===== src/rtl/reg_write_decoder.sv =====
// rtl/reg_write_decoder.sv - round-robin register-file write-port arbiter with registered one-hot decode
// Optional ZERO_REG_SUPPRESS_EN: grants to address 2^ADDR_W-1 are consumed but produce no write.
module reg_write_decoder #(
  parameter  int ADDR_W   = 5,
  parameter  int CHANNELS = 2,
  parameter  int CNT_W    = 16,
  localparam int CH_W     = (CHANNELS > 1) ? $clog2(CHANNELS) : 1,
  localparam int NREG     = 1 << ADDR_W
) (
  input  logic                         clk,
  input  logic                         reset,
  input  logic                         en,
  input  logic [CHANNELS-1:0]          req_valid,
  input  logic [CHANNELS*ADDR_W-1:0]   req_addr,
  output logic [CHANNELS-1:0]          req_ready,
  output logic [NREG-1:0]              wr_en,
  output logic                         wr_valid,
  output logic [ADDR_W-1:0]            wr_addr,
  output logic [CH_W-1:0]              wr_chan,
  output logic [CNT_W-1:0]             stall_cnt
);

  logic [CH_W-1:0]     rr_ptr_q, rr_ptr_d;
  logic [NREG-1:0]     wr_en_q, wr_en_d;
  logic                wr_valid_q, wr_valid_d;
  logic [ADDR_W-1:0]   wr_addr_q, wr_addr_d;
  logic [CH_W-1:0]     wr_chan_q, wr_chan_d;
  logic [CNT_W-1:0]    stall_cnt_q, stall_cnt_d;

  logic [CHANNELS-1:0] grant_vec;
  logic                grant_any;
  logic [CH_W-1:0]     grant_idx;
  logic [CH_W:0]       cand;
  logic [ADDR_W-1:0]   grant_addr;
  logic                zero_hit;
  logic [CH_W:0]       stall_inc;
  logic [CNT_W:0]      stall_sum;

  // Search starts at rr_ptr and wraps; reset gating keeps ready low while held in reset.
  always_comb begin
    grant_vec = '0;
    grant_any = 1'b0;
    grant_idx = '0;
    cand      = '0;
    for (int k = 0; k < CHANNELS; k++) begin
      cand = {1'b0, rr_ptr_q} + (CH_W+1)'(k);
      if (cand >= (CH_W+1)'(CHANNELS)) begin
        cand = cand - (CH_W+1)'(CHANNELS);
      end
      if (!grant_any && en && reset && req_valid[cand[CH_W-1:0]]) begin
        grant_any                  = 1'b1;
        grant_idx                  = cand[CH_W-1:0];
        grant_vec[cand[CH_W-1:0]]  = 1'b1;
      end
    end
  end

  assign req_ready  = grant_vec;
  assign grant_addr = req_addr[grant_idx*ADDR_W +: ADDR_W];

`ifdef ZERO_REG_SUPPRESS_EN
  assign zero_hit = (grant_addr == {ADDR_W{1'b1}});
`else
  assign zero_hit = 1'b0;
`endif

  always_comb begin
    rr_ptr_d    = rr_ptr_q;
    wr_en_d     = '0;
    wr_valid_d  = 1'b0;
    wr_addr_d   = wr_addr_q;
    wr_chan_d   = wr_chan_q;
    if (grant_any) begin
      rr_ptr_d   = (grant_idx == CH_W'(CHANNELS-1)) ? '0 : grant_idx + CH_W'(1);
      wr_addr_d  = grant_addr;
      wr_chan_d  = grant_idx;
      wr_valid_d = !zero_hit;
      wr_en_d    = zero_hit ? '0 : (NREG'(1) << grant_addr);
    end
  end

  // Only need to detect overflow past the top bit: one cycle adds at most CHANNELS.
  always_comb begin
    stall_inc = '0;
    for (int c = 0; c < CHANNELS; c++) begin
      stall_inc = stall_inc + (CH_W+1)'(req_valid[c] & ~grant_vec[c]);
    end
    stall_sum   = {1'b0, stall_cnt_q} + (CNT_W+1)'(stall_inc);
    stall_cnt_d = stall_sum[CNT_W] ? {CNT_W{1'b1}} : stall_sum[CNT_W-1:0];
  end

  always_ff @(posedge clk or negedge reset) begin
    if (!reset) begin
      rr_ptr_q    <= '0;
      wr_en_q     <= '0;
      wr_valid_q  <= 1'b0;
      wr_addr_q   <= '0;
      wr_chan_q   <= '0;
      stall_cnt_q <= '0;
    end else begin
      rr_ptr_q    <= rr_ptr_d;
      wr_en_q     <= wr_en_d;
      wr_valid_q  <= wr_valid_d;
      wr_addr_q   <= wr_addr_d;
      wr_chan_q   <= wr_chan_d;
      stall_cnt_q <= stall_cnt_d;
    end
  end

  assign wr_en     = wr_en_q;
  assign wr_valid  = wr_valid_q;
  assign wr_addr   = wr_addr_q;
  assign wr_chan   = wr_chan_q;
  assign stall_cnt = stall_cnt_q;

endmodule


===== config.mk =====
export PLATFORM = ihp-sg13g2
export DESIGN_NAME = reg_write_decoder
export DESIGN_NICKNAME = d
export VERILOG_FILES = /design/src/rtl/reg_write_decoder.sv
export SDC_FILE = /design/constraint.sdc
export NUM_CORES = 1
export LEC_CHECK = 0
export BUFFER_PORTS_ARGS = -buffer_cell sg13g2_buf_2
export CORE_MARGIN = 18
export CORE_UTILIZATION = 45
export DETAILED_ROUTE_END_ITERATION = 10
export PLACE_DENSITY = 0.71
export SETUP_SLACK_MARGIN = 0.4
export SLEW_MARGIN = 20
export SYNTH_ARGS = -nofsm -noshare
export SYNTH_HDL_FRONTEND = slang
export SYNTH_SLANG_ARGS = --single-unit

===== constraint.sdc =====
create_clock -name clk -period 1.5 [get_ports clk]
set_input_delay 0.375 -clock clk [delete_from_list [all_inputs] [get_ports clk]]
set_output_delay 0.375 -clock clk [all_outputs]
set_load 0.1 [all_outputs]

; Word-level counts from Yosys, hierarchy flattened
; Index checks and enable logic that the tools add are counted.
[word_totals]
regBits = 56
input_bits = 15
out_inout_bits = 57
word_cells = 54
[classes]
addsub = 6
multipliers = 1
magnitude_cmp = 6
shift = 2
n_mux = 20
bitwise = 5
n_reduce_logical = 8
[op_table]
columns = op, n
row1 = 32-bit two-way mux, 1
row2 = "1-bit by 5-bit << shifter with 32-bit output, first input constant", 1
row3 = 16-bit by 2-bit adder with 17-bit output, 1
row4 = 16-bit two-way mux, 1
row5 = 1-bit two-way mux, 14
row6 = 10-bit by 5-bit variable part select with 5-bit output, 1
row7 = 1-bit logical AND, 7
row8 = 1-bit by 2-bit AND with 2-bit output, 2
row9 = "1-bit by 2-bit < comparator with 1-bit output, second input constant", 2
row10 = "1-bit by 3-bit multiplier with 4-bit output, second input constant", 1
row11 = 2-bit two-way mux, 2
row12 = 1-bit NOT with 2-bit output, 2
row13 = "1-bit by 1-bit adder with 2-bit output, second input constant", 1
row14 = 2-bit adder, 1
row15 = 1-bit demux with 1-bit select, 2
row16 = "1-bit >= comparator, second input constant", 2
row17 = "1-bit by 2-bit >= comparator with 1-bit output, second input constant", 1
row18 = "2-bit >= comparator, second input constant", 1
row19 = 2-bit OR, 1
row20 = "1-bit subtractor, second input constant", 2
row21 = "1-bit adder, second input constant", 1
row22 = 1-bit zero test, 1

; Depth between registers and ports, before layout
[logic_depth]
ltp_word = 16
depth_mapped = 8
ltp_nobuf = 6

; Least setup slack after synthesis
; Ideal clock, no wire load.
[synth_path]
path_kind = in2out
startpoint = in reset
endpoint = out req_ready[0]
t_arrival_ns = 1.161
required_time_ns = 1.125
setup_slack_ns = -0.036
cell_stages = 3
path_buffers = 0
path_cell_list = and2_1 > nand2_1 > a21oi_1
[synth_between]
elab_chain_cells = 8
elab_cells_between_ends = 10
cone_classes = mux (3) / bitwise (1) / reduce/logical (6)
[synth_lines]
columns = element, line
row1 = "start, declared", 11  ; input logic reset,
row2 = 1-bit logical AND (2 in series), 50  ; if (!grant_any && en && reset && req_valid[cand[CH_W-1:0]]) begin
row3 = 1-bit two-way mux, 50
row4 = 1-bit zero test, 50
row5 = 1-bit logical AND (3 in series), 50
row6 = 2-bit two-way mux (*), 50
row7 = "end, declared", 15  ; output logic [CHANNELS-1:0] req_ready,
; Mark *: on every way between the ends. The rest lies on a longest branch, timed or not.

; Worst setup path in the final report
[layout_path]
startpoint = in en
endpoint = out req_ready[1]
[layout_between]
elab_chain_cells = 8
elab_cells_between_ends = 10
cone_classes = mux (3) / bitwise (1) / reduce/logical (6)
[layout_lines]
columns = element, line
row1 = "start, declared", 12  ; input logic en,
row2 = 1-bit logical AND (2 in series), 50
row3 = 1-bit two-way mux, 50
row4 = 1-bit zero test, 50
row5 = 1-bit logical AND (3 in series), 50
row6 = 2-bit two-way mux (*), 50
; Marks and branches as above.

==> flow_metrics.env <==
export IMPL_ioPinCount=72
export IMPL_cts_hold_buf=0
export IMPL_fp_dieW_um=137
export IMPL_ys_ff_latch=56
export IMPL_final_cell_mix="buf_2, dfrbpq_1, buf_1"
export IMPL_area_growth_pct=39.5
export IMPL_cp_top_family="buffers and inverters"
export IMPL_setup_violations=0
export IMPL_slowest_stage="buf_8"
export IMPL_path_max_fanout=2
export IMPL_drive_gt1_frac=0.421
export IMPL_irDropWorstVdd_uv=9380
export IMPL_hold_violations=0
export IMPL_path_class="input port to primary output"
export IMPL_crit_start="en"
export IMPL_path_cells="buf_16, and2_2, nand3_1, buf_8, inv_8, buf_16, buf_16"
export IMPL_ys_warn_count=1
export IMPL_seq_area_frac_synth=0.601
export IMPL_synth_cell_types=28
export IMPL_initial_core_util=0.463
export IMPL_max_clock_freq_mhz=786
export IMPL_drt_wl_total_mm=9.32
export IMPL_reg2reg_slack_ns=0.27
export IMPL_numCtsBuffers=9
export IMPL_via_per_inst=5.83
export IMPL_r2r_start="rr_ptr_q"
export IMPL_worst_pin_slew_ns=0.290
export IMPL_max_cap_violations=0
export IMPL_min_to="wr_addr[2]"
export IMPL_fin_nets=378
export IMPL_grt_usage=0.0689
export IMPL_drt_iter0_drc=176
export IMPL_ant_nets=0
export IMPL_vias=2144
export IMPL_h_tree_depth=3
export IMPL_rsz0062_at_grt="yes"
export IMPL_postSynthCellCount=239
export IMPL_grt_pass1_wl_mm=14.3
export IMPL_grt_ovfl_total=0
export IMPL_grt_max_degree=9
export IMPL_design_area_um2=6360
export IMPL_antenna_found_initial=0
export IMPL_dr_pass1_iters=4
export IMPL_path_clk_slew_ns=0.05
export IMPL_required_ns=1.12
export IMPL_dp_slack_ns=0.0229
export IMPL_syn_avg_cell_area_um2=19.1
export IMPL_root_buffer="buf_4"
export IMPL_netlist_area_um2=4560
export IMPL_rows=26
export IMPL_post_drt_wl_per_cell_um=25.3
export IMPL_worst_setup_path_end_kind="primary output"
export IMPL_worst_clock_skew_ns=0.00656
export IMPL_reg2regPathDepth=11
export IMPL_r2r_end="wr_en[29]"
export IMPL_portBuffers=71
export IMPL_dieArea_um2=18700
export IMPL_cts_tree="done"
export IMPL_place_hpwl_mm=6.66
export IMPL_worstHoldStart="wr_addr[2]"
export IMPL_drv_fanout=0
export IMPL_clk_path_buf_depth=2
export IMPL_powerDensity_nw_per_um2=624
export IMPL_place_area_um2=5490
export IMPL_max_stage_delay_ns=0.11
export IMPL_hold_depth=2
export IMPL_slew_headroom=0.884
export IMPL_fin_setup_tns_ns=0
export IMPL_finalCritPeriodShare=0.848
export IMPL_fin_ws_ns=0.227
export IMPL_fp_dieH_um=137
export IMPL_post_route_min_period_ns=1.27
export IMPL_drc=0
export IMPL_core_area_um2=9860
export IMPL_hp_class="register to register"
export IMPL_gp_congestion=0.500
export IMPL_synth_fp_nets=254
export IMPL_p_total_mw=3.97
export IMPL_p_leak_nw=271
export IMPL_cp_start_kind="input port"
export IMPL_nWellTaps=0
export IMPL_diodes=0
export IMPL_crit_buf_inv=5
export IMPL_clock_sinks=56
export IMPL_status="completed"
export IMPL_slew_violations=0
export IMPL_cp_arrival_ns=0.90
export IMPL_fill_cells=464
export IMPL_layout_commonest_cell="buf_2"
export IMPL_clk_latency_ns=0.24
export IMPL_grt_pass1_vias=2174
export IMPL_path_common_cell="buf_16"
export IMPL_ys_flop_type="dfrbpq_1"
==> routing by layer <==
metal   vias to the layer above  track usage  wire length [um]
Metal5                        -            0                 2
Metal3                       46        0.102              4030
Metal2                      975        0.183              5030
Metal4                        2            0               265
Metal1                     1121            -                 -
==> through the flow <==
| stage | util | hold slack, ns | cells |
|---|---|---|---|
| floorplan | - | 0.311 | 239 |
| global placement | 0.557 | 0.303 | 325 |
| detailed placement | 0.557 | 0.302 | 325 |
| CTS | 0.603 | 0.318 | 357 |
| global route | 0.646 | 0.335 | 368 |
| finish | 0.646 | 0.305 | 368 |
==> kinds of logic (layout without fill, tap and decap cells) <==
logic type / count (synthesis) / in the layout / synth area share
mux: 12 / 12 / 0.0477
simple gates: 109 / 109 / 0.219
flops: 56 / 56 / 0.601
buf+inv: 22 / 151 / 0.0434
xor+xnor: 4 / 4 / 0.0127
compound gates: 36 / 36 / 0.0760
==> cell usage after synthesis (5+ instances only) <==
cell type | number | area, um^2
dfrbpq_1 | 56 | 2740
nor2_1 | 26 | 189
o21ai_1 | 19 | 172
nand2_1 | 14 | 102
nor2b_1 | 13 | 118
a21oi_1 | 12 | 109
mux2_1 | 12 | 218
inv_1 | 11 | 59.9
nand4_1 | 10 | 109
nand3_1 | 9 | 81.6
and2_1 | 8 | 72.6
nor4_1 | 7 | 76.2
and3_1 | 5 | 63.5
nor3_1 | 5 | 45.4
==> area by class of cell <==
type                    instances  area, um^2  share of cell area
inverters                      12        78.0              0.0123
clock buffers                  16         181              0.0285
flip-flops and latches         56        2770               0.435
repair buffers                123        1540               0.242
multi-input cells             161        1800               0.282
==> state kept, by name (all words and copies together) (netlist names) <==
signal,count
wr_chan,1
stall_cnt,16
rr_ptr_q,1
wr_en,32
wr_addr,5
wr_valid,1
==> how the worst max path moves through the flow <==
stage                               to  slack [ns]  depth (start not counted)
after floorplan           req_ready[0]        0.26                          3
after global routing      req_ready[1]        0.20                          6
after global placement      wr_addr[2]        0.05                          9
after detailed placement     wr_en[18]        0.02                          8
after CTS                 req_ready[1]        0.21                          7
final                     req_ready[1]        0.23                          7
==> report_power, final <==
| part | switching, mW | internal (mW) | total [mW] |
|---|---|---|---|
| Sequential | 0.0911 | 2.22 | 2.31 |
| Combinational | 0.758 | 0.313 | 1.07 |
| Clock | 0.312 | 0.274 | 0.586 |
| Total | 1.16 | 2.81 | 3.97 |
==> worst reg2reg max path: stages (launching register included) <==
cell and delay (ns):
dfrbpq_2 0.19, nand2b_1 0.07, nand3_1 0.11, buf_8 0.11, inv_8 0.03, buf_16 0.06, buf_1 0.11, buf_16 0.10
and3_1 0.10, o21ai_1 0.07, buf_4 0.11, nor2_1 0.06
==> timing repair <==
item | in CTS | in global routing
resized for setup | 25 | 48
setup endpoints to repair | 60 | 75
endpoints found under the hold margin | 0 | 0
setup buffers | 16 | 11
cloned | 0 | 0
pin swaps | 7 | 20
No activity file was read; power rests on OpenSTA's default activity.
